$ cat config.mk
export PLATFORM = ihp-sg13g2
export DESIGN_NAME = uart_rx_param
export DESIGN_NICKNAME = d
export VERILOG_FILES = /design/src/rtl/uart_pkg.sv /design/src/rtl/uart_rx_sync.sv /design/src/rtl/uart_rx_param.sv
export SDC_FILE = /design/constraint.sdc
export NUM_CORES = 1
export LEC_CHECK = 0
export ABC_CLOCK_PERIOD_IN_PS = 1600
export BUFFER_PORTS_ARGS = -buffer_cell sg13g2_buf_2
export CORE_MARGIN = 20
export CORE_UTILIZATION = 35
export CTS_CLUSTER_SIZE = 5
export DETAILED_ROUTE_END_ITERATION = 8
export GPL_TIMING_DRIVEN = 1
export MAX_ROUTING_LAYER = Metal4
export SLEW_MARGIN = 20
export SYNTH_ARGS = -nofsm -noshare
export SYNTH_HDL_FRONTEND = slang
export SYNTH_SLANG_ARGS = --single-unit
export TNS_END_PERCENT = 1
$ cat constraint.sdc
create_clock -name clk -period 1.6 [get_ports clk]
set_input_delay 0.32 -clock clk [delete_from_list [all_inputs] [get_ports clk]]
set_output_delay 0.32 -clock clk [all_outputs]
set_load 0.03 [all_outputs]
$ cat src/rtl/uart_pkg.sv
// Shared definitions for the parametrised UART receiver: parity modes, FSM encoding
// and a counter-width helper.
package uart_pkg;

  localparam int PARITY_NONE = 0;
  localparam int PARITY_ODD  = 1;
  localparam int PARITY_EVEN = 2;

  typedef enum logic [2:0] {
    S_IDLE,
    S_START,
    S_DATA,
    S_PARITY,
    S_STOP
  } rx_state_e;

  // Width of a counter that must hold values 0..n-1; never narrower than one bit.
  function automatic int cnt_width(input int n);
    return (n < 2) ? 1 : $clog2(n);
  endfunction

endpackage

$ cat src/rtl/uart_rx_sync.sv
// Two-flop synchroniser for the serial line (resets to idle-high) plus a falling-edge
// flag built from the synchronised line and a registered copy of it.
module uart_rx_sync (
  input  logic clk,
  input  logic rst,
  input  logic rx_in,
  output logic rs,
  output logic rs_fall
);

  logic meta_q, meta_d;
  logic rs_q, rs_d;
  logic prev_q, prev_d;

  always_comb begin
    meta_d = rx_in;
    rs_d   = meta_q;
    prev_d = rs_q;
  end

  always_ff @(posedge clk or negedge rst) begin
    if (!rst) begin
      meta_q <= 1'b1;
      rs_q   <= 1'b1;
      prev_q <= 1'b1;
    end else begin
      meta_q <= meta_d;
      rs_q   <= rs_d;
      prev_q <= prev_d;
    end
  end

  assign rs      = rs_q;
  assign rs_fall = prev_q & ~rs_q;

endmodule

$ cat src/rtl/uart_rx_param.sv
// Oversampling UART receiver: configurable data/parity/stop, false-start rejection;
// frame delivered one cycle after the last stop sample, dropped with an overrun pulse if one is still held.
module uart_rx_param
  import uart_pkg::*;
#(
  parameter int CLKS_PER_BIT = 16,
  parameter int DATA_BITS    = 8,
  parameter int PARITY       = 0,
  parameter int STOP_BITS    = 1
) (
  input  logic                 clk,
  input  logic                 rst,
  input  logic                 rx_in,
  output logic [DATA_BITS-1:0] rx_data,
  output logic                 rx_valid,
  input  logic                 rx_ready,
  output logic                 parity_err,
  output logic                 frame_err,
  output logic                 overrun,
  output logic                 busy
);

  localparam int CW = cnt_width(CLKS_PER_BIT);
  localparam int BW = cnt_width(DATA_BITS + 1);

  localparam logic [CW-1:0] HALF_CNT  = CW'(CLKS_PER_BIT / 2 - 1);
  localparam logic [CW-1:0] FULL_CNT  = CW'(CLKS_PER_BIT - 1);
  localparam logic [BW-1:0] LAST_DATA = BW'(DATA_BITS - 1);
  localparam logic [BW-1:0] LAST_STOP = BW'(STOP_BITS - 1);

  logic rs;
  logic rs_fall;

  uart_rx_sync u_sync (
    .clk     (clk),
    .rst     (rst),
    .rx_in   (rx_in),
    .rs      (rs),
    .rs_fall (rs_fall)
  );

  rx_state_e            state_q, state_d;
  logic [CW-1:0]        cnt_q, cnt_d;
  logic [BW-1:0]        bit_q, bit_d;
  logic [DATA_BITS-1:0] shift_q, shift_d;
  logic                 perr_q, perr_d;
  logic                 ferr_q, ferr_d;
  logic                 done_q, done_d;

  logic [DATA_BITS-1:0] rx_data_q, rx_data_d;
  logic                 rx_valid_q, rx_valid_d;
  logic                 parity_err_q, parity_err_d;
  logic                 frame_err_q, frame_err_d;
  logic                 overrun_q, overrun_d;

  logic par_x;

  always_comb begin
    state_d = state_q;
    cnt_d   = cnt_q + CW'(1);
    bit_d   = bit_q;
    shift_d = shift_q;
    perr_d  = perr_q;
    ferr_d  = ferr_q;
    done_d  = 1'b0;
    par_x   = (^shift_q) ^ rs;

    case (state_q)
      S_IDLE: begin
        cnt_d = '0;
        bit_d = '0;
        if (rs_fall) begin
          state_d = S_START;
          perr_d  = 1'b0;
          ferr_d  = 1'b0;
        end
      end

      // Re-check the start bit at its centre; a high line here was only a glitch.
      S_START: begin
        if (cnt_q == HALF_CNT) begin
          cnt_d   = '0;
          state_d = rs ? S_IDLE : S_DATA;
        end
      end

      S_DATA: begin
        if (cnt_q == FULL_CNT) begin
          cnt_d   = '0;
          shift_d = {rs, shift_q[DATA_BITS-1:1]};
          if (bit_q == LAST_DATA) begin
            bit_d   = '0;
            state_d = (PARITY != PARITY_NONE) ? S_PARITY : S_STOP;
          end else begin
            bit_d = bit_q + BW'(1);
          end
        end
      end

      S_PARITY: begin
        if (cnt_q == FULL_CNT) begin
          cnt_d   = '0;
          perr_d  = (PARITY == PARITY_ODD) ? ~par_x : par_x;
          state_d = S_STOP;
        end
      end

      // Leave at the last stop-bit centre so the next start edge is never missed.
      S_STOP: begin
        if (cnt_q == FULL_CNT) begin
          cnt_d = '0;
          if (!rs) begin
            ferr_d = 1'b1;
          end
          if (bit_q == LAST_STOP) begin
            bit_d   = '0;
            state_d = S_IDLE;
            done_d  = 1'b1;
          end else begin
            bit_d = bit_q + BW'(1);
          end
        end
      end

      default: begin
        state_d = S_IDLE;
        cnt_d   = '0;
        bit_d   = '0;
      end
    endcase
  end

  always_comb begin
    rx_data_d    = rx_data_q;
    rx_valid_d   = rx_valid_q;
    parity_err_d = parity_err_q;
    frame_err_d  = frame_err_q;
    overrun_d    = 1'b0;

    if (rx_valid_q && rx_ready) begin
      rx_valid_d = 1'b0;
    end

    // A held frame is never overwritten; the newcomer is discarded instead.
    if (done_q) begin
      if (!rx_valid_q || rx_ready) begin
        rx_data_d    = shift_q;
        parity_err_d = perr_q;
        frame_err_d  = ferr_q;
        rx_valid_d   = 1'b1;
      end else begin
        overrun_d = 1'b1;
      end
    end
  end

  always_ff @(posedge clk or negedge rst) begin
    if (!rst) begin
      state_q      <= S_IDLE;
      cnt_q        <= '0;
      bit_q        <= '0;
      shift_q      <= '0;
      perr_q       <= 1'b0;
      ferr_q       <= 1'b0;
      done_q       <= 1'b0;
      rx_data_q    <= '0;
      rx_valid_q   <= 1'b0;
      parity_err_q <= 1'b0;
      frame_err_q  <= 1'b0;
      overrun_q    <= 1'b0;
    end else begin
      state_q      <= state_d;
      cnt_q        <= cnt_d;
      bit_q        <= bit_d;
      shift_q      <= shift_d;
      perr_q       <= perr_d;
      ferr_q       <= ferr_d;
      done_q       <= done_d;
      rx_data_q    <= rx_data_d;
      rx_valid_q   <= rx_valid_d;
      parity_err_q <= parity_err_d;
      frame_err_q  <= frame_err_d;
      overrun_q    <= overrun_d;
    end
  end

  assign rx_data    = rx_data_q;
  assign rx_valid   = rx_valid_q;
  assign parity_err = parity_err_q;
  assign frame_err  = frame_err_q;
  assign overrun    = overrun_q;
  assign busy       = (state_q != S_IDLE);

endmodule
==> results.json, run 1 <==
{
  "share_of_the_yosys_chip_area_belonging_to_registers_pct": 57.7,
  "number_of_storage_elements_in_the_synthesis_netlist": 37,
  "clock_latency_ns": 0.22,
  "clock_tree.htree_level_count": 3,
  "antenna_left": 0,
  "multi_input_area_um2": 1180,
  "die-area_um2": 18200,
  "routed-wl-metal3_um": 2100,
  "timing.final.hold_violations": 0,
  "synth_cells": 152,
  "cts.hold.buffers_added": 0,
  "period_share_pct": 88.5,
  "power-per-cell-area_nw_per_um2": 632,
  "post_route_cells_drive_above_1_share_pct": 16.1,
  "synth_area_leaders": "dfrbpq_1, mux2_1, xnor2_1",
  "synth.most_common_cell": "dfrbpq_1",
  "final_net_count": 189,
  "timing.hold.worst.start": "u_sync.meta_q",
  "worst-path-max-fanout": 7,
  "vias_in_the_first_global_route": 1225,
  "p_comb_share_pct": 15.5,
  "grt_antenna_before_repair": 0,
  "totalWireLength_um": 4690,
  "peakVddDrop_mv": 3.76,
  "ctsLongestPathBuffers": 2,
  "pwr-share-clk_pct": 19.1,
  "drt_pass1_iterations": 5,
  "fanout_violations": 0,
  "regArea_um2": 1810,
  "setup_fix_bufs_post_cts": 0,
  "critical_path_required_time_ns": 1.28,
  "p_leak_nw": 337,
  "p_sw_mw": 0.479,
  "clock_skew_ns": 0.00535,
  "syn-mean-instance-area_um2": 20.7,
  "slew_headroom_pct": 85.9,
  "regToRegStartpoint": "cnt_q[0]",
  "fp.coreArea_um2": 8580,
  "achievable-frequency_ghz": 0.706,
  "buffer_ports.inserted": 16,
  "tap_cells": 0,
  "dr_total_vias": 1142,
  "post-dp-hpwl_um": 3470,
  "timing.critical_path.from": "state_q[2]",
  "end_kind": "primary output",
  "final_period_minus_worst_setup_slack_ns": 1.42,
  "drt_first_iter_violations": 48,
  "pin_count_of_the_biggest_net_entering_global_routing": 9,
  "synthesis.yosys.warnings": 1,
  "power.internal_mw": 1.69,
  "post-synth-top-area-cell": "dfrbpq_1",
  "synth_area_um2": 3140,
  "min_delay_path_depth": 0,
  "slew_viol_final": 0,
  "tritoncts": "done",
  "wl_per_cell_um": 25.2,
  "drcViolationCount": 0,
  "cts_repair_resize_count": 0,
  "netlist.area_leader.share_pct": 57.7,
  "gp_congestion": 0.570,
  "synth_flop_cell": "dfrbpq_1",
  "worst_r2r_path_depth": 5,
  "cts-root-buf": "buf_4",
  "critPathArrivalTime_ns": 1.10,
  "remaining_global_route_overflow": 0,
  "max_cap_violations": 0,
  "die_height_um": 135,
  "num_antenna_cells": 0,
  "rsz0062_at_grt": "false",
  "wirelength_metal2_um": 2500,
  "switching_share_pct": 22.1,
  "crit-reg2reg-capture": "bit_q[2]",
  "area_delta_synth_final_pct": 9.13,
  "postSynthNetCount": 156,
  "num_rows": 24,
  "synth.top_cells.by_count": "dfrbpq_1, mux2_1, o21ai_1, nor2_1",
  "clock-sinks": 37,
  "seq_power_share_pct": 65.4,
  "result_of_the_run": "finished clean",
  "worst_pin_slew_ns": 0.353,
  "holdPathEnd": "u_sync.rs",
  "cts_inserted_buffers": 9,
  "final.setup.worst_slack_ns": 0.184,
  "r2r_slack_ns": 0.47,
  "width_of_the_die_um": 135,
  "grtUsageTotal_pct": 5.39,
  "synth_cell_types": 29,
  "post_drt_via_cell_ratio": 6.14,
  "wire_length_of_the_first_global_routing_pass_um": 7600,
  "cts_clk_pin_slew_worst_paths_ns": 0.04,
  "metal4WireLength_um": 86,
  "dpl_worst_slack_ns": 0.420,
  "filler_cell_count": 532,
  "kind_of_critical_path": "reg -> out",
  "io-pin-count": 17,
  "hold_class": "reg -> reg",
  "final.setup.tns_ns": 0,
  "initial_utilization_pct": 36.6,
  "worst_setup_start_kind": "register",
  "finalSetupViolations": 0
}
==> cells by family after synthesis <==
logic type	Yosys count	share of synthesized area, %
xor+xnor	12	5.55
compound gates	25	8.03
mux	17	9.82
simple gates	48	14.0
buf+inv	13	4.85
flops	37	57.7
==> cells in the final DEF (no fill, tap or decap), types with 2 or more instances in the layout <==
master    netlist  final
a21o_1          5      5
a21oi_1         6      6
and4_1          2      2
buf_1           1     12
buf_2           1     16
buf_4           3     10
dfrbpq_1       37     37
inv_1           5      8
mux2_1         17     17
nand2_1         7      7
nand2b_1        2      2
nand3_1         8      8
nand4_1         2      2
nor2_1         11     11
nor3_1          7      7
nor4_1          3      3
o21ai_1        12     12
xnor2_1         8      8
xor2_1          4      4
==> through the flow <==
step / cell area (µm²) / util (%) / power (mW) / std cells / hold WS, ns
after floorplan: 3140 / - / 1.70 / 152 / 0.184
after global placement: 3280 / 38.2 / 1.76 / 174 / 0.186
after detailed placement: 3280 / 38.2 / 1.77 / 174 / 0.187
after CTS: 3430 / 40.0 / 2.18 / 186 / 0.196
after global routing: 3430 / 40.0 / 2.26 / 186 / 0.187
final: 3430 / 40.0 / 2.17 / 186 / 0.196
==> final cells by class <==
cell class	instances	share of cell area (%)
Inverter	6	1.32
Multi-Input combinational cell	102	34.3
Sequential cell	37	52.9
Timing Repair Buffer	29	7.20
Clock inverter	3	0.476
Clock buffer	9	3.81
==> power by group through the flow <==
| stage | clock network (mW) | logic, mW | registers (mW) |
|---|---|---|---|
| after floorplan | 0 | 0.305 | 1.40 |
| after global placement | 0 | 0.329 | 1.43 |
| after detailed placement | 0 | 0.336 | 1.43 |
| after CTS | 0.427 | 0.337 | 1.42 |
| after global routing | 0.459 | 0.374 | 1.42 |
| final | 0.414 | 0.335 | 1.42 |
==> state kept, by name, indices dropped and copies added, names as in the netlist <==
register and flops:
rx_valid 1, cnt_q 4, overrun 1, done_q 1, u_sync.meta_q 1, shift_q 8, u_sync.rs 1, state_q 3
perr_q 1, ferr_q 1, frame_err 1, parity_err 1, u_sync.prev_q 1, bit_q 4, rx_data 8
==> worst max-delay path, cell delays in order, from the launching register on <==
cell,delay [ns]
dfrbpq_1,0.24
buf_1,0.16
nor3_1,0.28
inv_1,0.07
buf_2,0.12
==> worst max path at each step <==
stage / to / depth (start not counted)
6_report: busy / 4
5_1_grt: busy / 4
4_1_cts: busy / 4
3_5_place_dp: busy / 4
3_3_place_gp: busy / 4
2_1_floorplan: shift_q[6] / 4
==> metal layers <==
layer   vias up  share of wire, %  GRT usage [%]
Metal5        -                 0              -
Metal4        0               1.8              0
Metal3       14                45           6.61
Metal2      500                53           9.17
Metal1      628                 -              -
(Power assumes the default switching activity.)
==> inputs of run 2 (changes only) <==
Settings changed: ABC_CLOCK_PERIOD_IN_PS 1600 to 1700, CTS_BUF_LIST set to sg13g2_buf_4 sg13g2_buf_8.
Clock period 1.6 ns to 1.7 ns, I/O delays scaled along.
==> results.json, run 2 (synthesized netlist as in run 1, its figures left out) <==
{
  "cts.hold.buffers_added": 0,
  "timing.final.hold_violations": 0,
  "globalRoute.busiestLayer": "Metal2",
  "kind_of_critical_path": "reg -> out",
  "final_net_count": 188,
  "wire_length_of_the_first_global_routing_pass_um": 7310,
  "worst_setup_start_kind": "register",
  "gr-usage-metal2_pct": 9.38,
  "pwr-share-clk_pct": 19.3,
  "io-pin-count": 17,
  "vias_in_the_first_global_route": 1204,
  "worst_pin_slew_ns": 0.298,
  "post_drt_via_cell_ratio": 6.26,
  "slew_viol_final": 0,
  "period_share_pct": 79.2,
  "width_of_the_die_um": 135,
  "clock_tree.htree_level_count": 3,
  "num_rows": 24,
  "end_kind": "primary output",
  "setup_fix_bufs_post_cts": 0,
  "die_height_um": 135,
  "critical_path_required_time_ns": 1.36,
  "dr_total_vias": 1158,
  "ctsLongestPathBuffers": 2,
  "num_antenna_cells": 0,
  "post_route_cells_drive_above_1_share_pct": 15.7,
  "layout.cells.non_filler": 185,
  "totalWireLength_um": 4560,
  "dpl_worst_slack_ns": 0.505,
  "cts_repair_resize_count": 0,
  "fp.coreArea_um2": 8580,
  "power-per-cell-area_nw_per_um2": 599,
  "grtUsageTotal_pct": 5.19,
  "power.internal_mw": 1.59,
  "die-area_um2": 18200,
  "critPathSlowestCell": "nor3_1",
  "worst-path-max-fanout": 8,
  "hold_class": "reg -> reg",
  "mostFrequentLayoutCells": "dfrbpq_1, mux2_1, buf_2",
  "result_of_the_run": "finished clean",
  "final_period_minus_worst_setup_slack_ns": 1.35,
  "drcViolationCount": 0,
  "final.setup.tns_ns": 0,
  "final_core_utilization_pct": 39.8,
  "p_sw_mw": 0.455,
  "switching_share_pct": 22.3,
  "regToRegStartpoint": "state_q[0]",
  "grt_antenna_before_repair": 0,
  "area_delta_synth_final_pct": 8.67,
  "p_total_mw": 2.04,
  "wl_per_cell_um": 24.6,
  "pin_count_of_the_biggest_net_entering_global_routing": 9,
  "placed_cells_incl_taps": 173,
  "max_cap_violations": 0,
  "layout_commonest_cell": "dfrbpq_1",
  "filler_cell_count": 533,
  "buffer_ports.inserted": 16,
  "tap_cells": 0,
  "timing.hold.worst.start": "u_sync.meta_q",
  "critical-path-max-stage-delay_ns": 0.30,
  "initial_utilization_pct": 36.6,
  "timing.critical_path.from": "state_q[2]",
  "p_leak_nw": 338,
  "clock-sinks": 37,
  "remaining_global_route_overflow": 0,
  "critical_path.cell_chain": "nor3_1 -> inv_1 -> buf_2",
  "achievable-frequency_ghz": 0.742,
  "critPathArrivalTime_ns": 1.01,
  "cts-root-buf": "buf_4",
  "drt_first_iter_violations": 24,
  "grt_util_metal3_pct": 5.95,
  "peakVddDrop_mv": 2.51,
  "clock_skew_ns": 0.00438,
  "gp_congestion": 0.570,
  "grt_use_metal4_pct": 0,
  "seq_power_share_pct": 65.3,
  "final.setup.worst_slack_ns": 0.353,
  "cts_inserted_buffers": 9,
  "antenna_left": 0,
  "clock_latency_ns": 0.23,
  "p_comb_share_pct": 15.4,
  "post-dp-hpwl_um": 3350,
  "cts_clk_pin_slew_worst_paths_ns": 0.04,
  "rsz0062_at_grt": "false",
  "finalSetupViolations": 0,
  "slew_headroom_pct": 88.1,
  "tritoncts": "done",
  "drt_pass1_iterations": 4,
  "fanout_violations": 0
}
[run 2: path summary, 6_finish.rpt]
| check | slack (ns) | cells after the start | to |
|---|---|---|---|
| worst max-delay path | 0.35 | 3 | busy |
| worst min-delay path | 0.20 | 0 | u_sync.rs |
| worst max register to register | 0.48 | 6 | state_q[1] |
| worst min register to register | 0.20 | 0 | u_sync.rs |
| max in group asynchronous | 0.90 | 3 | rx_data[5] |
| min in group asynchronous | 0.31 | 1 | state_q[0] |
[run 2: per-layer routing]
layer,wire [µm],part of all wire (%)
Metal3,2110,46
Metal2,2410,53
Metal4,38,0.83
Metal5,0,0
[run 2: power groups by stage]
stage                     Sequential (mW)  Combinational [mW]  Clock, mW
after floorplan                      1.32               0.287          0
after global placement               1.35               0.318          0
after detailed placement             1.35               0.313          0
after CTS                            1.33               0.314      0.408
after global routing                 1.34               0.346      0.444
final                                1.33               0.314      0.395
[run 2: critical path: cells and delay by family, from the launching register on]
kind | cells | cell delay [ns]
buf+inv | 2 | 0.19
simple gates | 1 | 0.30
flops | 1 | 0.29
[run 2: layout make-up]
cell class              count  area (µm²)  share of cell area [%]
multi-input cells         102        1180                    34.4
clock inverters             3        16.3                   0.478
clock buffers               9         131                    3.83
repair buffers             28         232                    6.80
inverters                   6        45.4                    1.33
flip-flops and latches     37        1810                    53.1
[run 2: per-stage QoR]
step | hold slack, ns | instance area [µm²]
finish | 0.202 | 3410
global route | 0.198 | 3410
CTS | 0.203 | 3410
detailed placement | 0.191 | 3270
global placement | 0.184 | 3270
floorplan | 0.184 | 3140
==> inputs of run 3 (changes only) <==
Settings changed: ABC_AREA set to 1, ABC_CLOCK_PERIOD_IN_PS 1700 to 1270.
Clock period 1.7 ns to 1.27 ns, I/O delays scaled along.
==> results.json, run 3 <==
{
  "filler_cell_count": 481,
  "critical_path_required_time_ns": 1.37,
  "cts_repair_resize_count": 0,
  "r2r_slack_ns": 0.23,
  "slew_viol_final": 0,
  "grt_antenna_before_repair": 0,
  "synth_area_leaders": "dfrbpq_1, nand2_1, o21ai_1",
  "end_kind": "register",
  "synth.top_cells.by_count": "nand2_1, dfrbpq_1, inv_1, o21ai_1, nor2_1",
  "wire_length_of_the_first_global_routing_pass_um": 7160,
  "synth_cells": 182,
  "result_of_the_run": "finished clean",
  "finalSetupViolations": 0,
  "final_core_utilization_pct": 42.1,
  "cts_inserted_buffers": 9,
  "cts_clk_pin_slew_worst_paths_ns": 0.04,
  "drt_first_iter_violations": 18,
  "fanout_violations": 0,
  "num_antenna_cells": 0,
  "num_rows": 23,
  "mostFrequentLayoutCells": "nand2_1, dfrbpq_1, inv_1",
  "netlist.area_leader.share_pct": 59.9,
  "placed_cells_incl_taps": 207,
  "p_leak_nw": 308,
  "width_of_the_die_um": 133,
  "kind_of_critical_path": "reg -> reg",
  "fp.coreArea_um2": 8050,
  "post-synth-top-area-cell": "dfrbpq_1",
  "tap_cells": 0,
  "worst-path-max-fanout": 6,
  "setup_fix_bufs_post_cts": 0,
  "pin_count_of_the_biggest_net_entering_global_routing": 9,
  "cts.hold.buffers_added": 0,
  "initial_utilization_pct": 37.6,
  "wirelength_metal2_um": 2320,
  "hold_class": "in -> reg",
  "p_total_mw": 2.58,
  "max_cap_violations": 0,
  "number_of_storage_elements_in_the_synthesis_netlist": 37,
  "clock_latency_ns": 0.22,
  "buffer_ports.inserted": 16,
  "io-pin-count": 17,
  "rsz0062_at_grt": "false",
  "totalWireLength_um": 4290,
  "final.setup.tns_ns": 0,
  "tritoncts": "done",
  "die_height_um": 133,
  "dr_total_vias": 1203,
  "final_net_count": 222,
  "wl_per_cell_um": 19.6,
  "layout.cells.non_filler": 219,
  "remaining_global_route_overflow": 0,
  "critPathArrivalTime_ns": 1.14,
  "clock_skew_ns": 0.00398,
  "slew_headroom_pct": 90.1,
  "layout_commonest_cell": "nand2_1",
  "post-dp-hpwl_um": 3290,
  "ctsLongestPathBuffers": 2,
  "worst_pin_slew_ns": 0.248,
  "synth_area_um2": 3020,
  "syn-mean-instance-area_um2": 16.6,
  "achievable-frequency_ghz": 0.961,
  "grtUsageTotal_pct": 5.19,
  "peakVddDrop_mv": 4.04,
  "antenna_left": 0,
  "synth.most_common_cell": "nand2_1",
  "clock_tree.htree_level_count": 3,
  "post_route_cells_drive_above_1_share_pct": 15.5,
  "post_drt_via_cell_ratio": 5.49,
  "period_share_pct": 81.9,
  "synth_cell_types": 22,
  "cts-root-buf": "buf_4",
  "clock-sinks": 37,
  "share_of_the_yosys_chip_area_belonging_to_registers_pct": 59.9,
  "drcViolationCount": 0,
  "placed_cell_area_um2": 3250,
  "layout.cell_area.non_filler_um2": 3390,
  "gp_congestion": 0.571,
  "drt_pass1_iterations": 4,
  "routed-wl-metal3_um": 1940,
  "metal4WireLength_um": 35,
  "vias_in_the_first_global_route": 1274,
  "synth_flop_cell": "dfrbpq_1",
  "synthesis.yosys.warnings": 1,
  "timing.final.hold_violations": 0,
  "area_delta_synth_final_pct": 12.2,
  "postSynthNetCount": 186,
  "die-area_um2": 17700,
  "power-per-cell-area_nw_per_um2": 762,
  "final_period_minus_worst_setup_slack_ns": 1.04,
  "worst_setup_start_kind": "register"
}
## run 3: final cells by class
cell class | count | area (µm²) | area share (%)
Clock inverter | 3 | 16.3 | 0.481
Inverter | 26 | 142 | 4.17
Sequential cell | 37 | 1810 | 53.4
Clock buffer | 9 | 131 | 3.85
Multi-Input combinational cell | 117 | 1050 | 30.9
Timing Repair Buffer | 27 | 243 | 7.17
## run 3: kinds of logic (layout without fill, tap and decap cells)
family	after synthesis	count (layout)	share of synthesized area (%)
flops	37	37	59.9
buf+inv	28	65	5.40
compound gates	27	27	8.45
mux	2	2	1.20
xor+xnor	7	7	3.36
simple gates	81	81	21.7
## run 3: worst paths after layout
check                               from       endpoint  depth (start not counted)
hold / removal                     rx_in  u_sync.meta_q                          2
min in group asynchronous            rst         ferr_q                          1
hold reg to reg            u_sync.meta_q      u_sync.rs                          0
setup reg to reg              state_q[0]       bit_q[3]                          6
max in group asynchronous            rst     rx_data[1]                          2
setup / recovery              state_q[0]       bit_q[3]                          6
## run 3: layer usage
layer / GRT usage [%] / part of all wire (%) / up-vias
Metal4: 0 / 0.82 / 0
Metal5: - / 0 / -
Metal1: - / - / 681
Metal3: 6.11 / 45 / 6
Metal2: 9.16 / 54 / 516
## run 3: worst max-delay path, stage by stage, from the launching register on
cell and delay, ns:
dfrbpq_1 0.23, nor2_2 0.08, nand2_1 0.09, nand2_2 0.09
a22oi_1 0.22, and2_1 0.16, a22oi_1 0.06
## run 3: metrics by stage
step	hold slack, ns	setup WS (ns)
global route	0.115	0.119
global placement	0.184	0.247
CTS	0.128	0.236
finish	0.138	0.229
detailed placement	0.184	0.253
floorplan	0.184	0.354
## run 3: power by group
part	total (mW)	switching, mW	internal, mW
Combinational	0.332	0.217	0.115
Clock	0.526	0.260	0.266
Sequential	1.73	0.0429	1.68
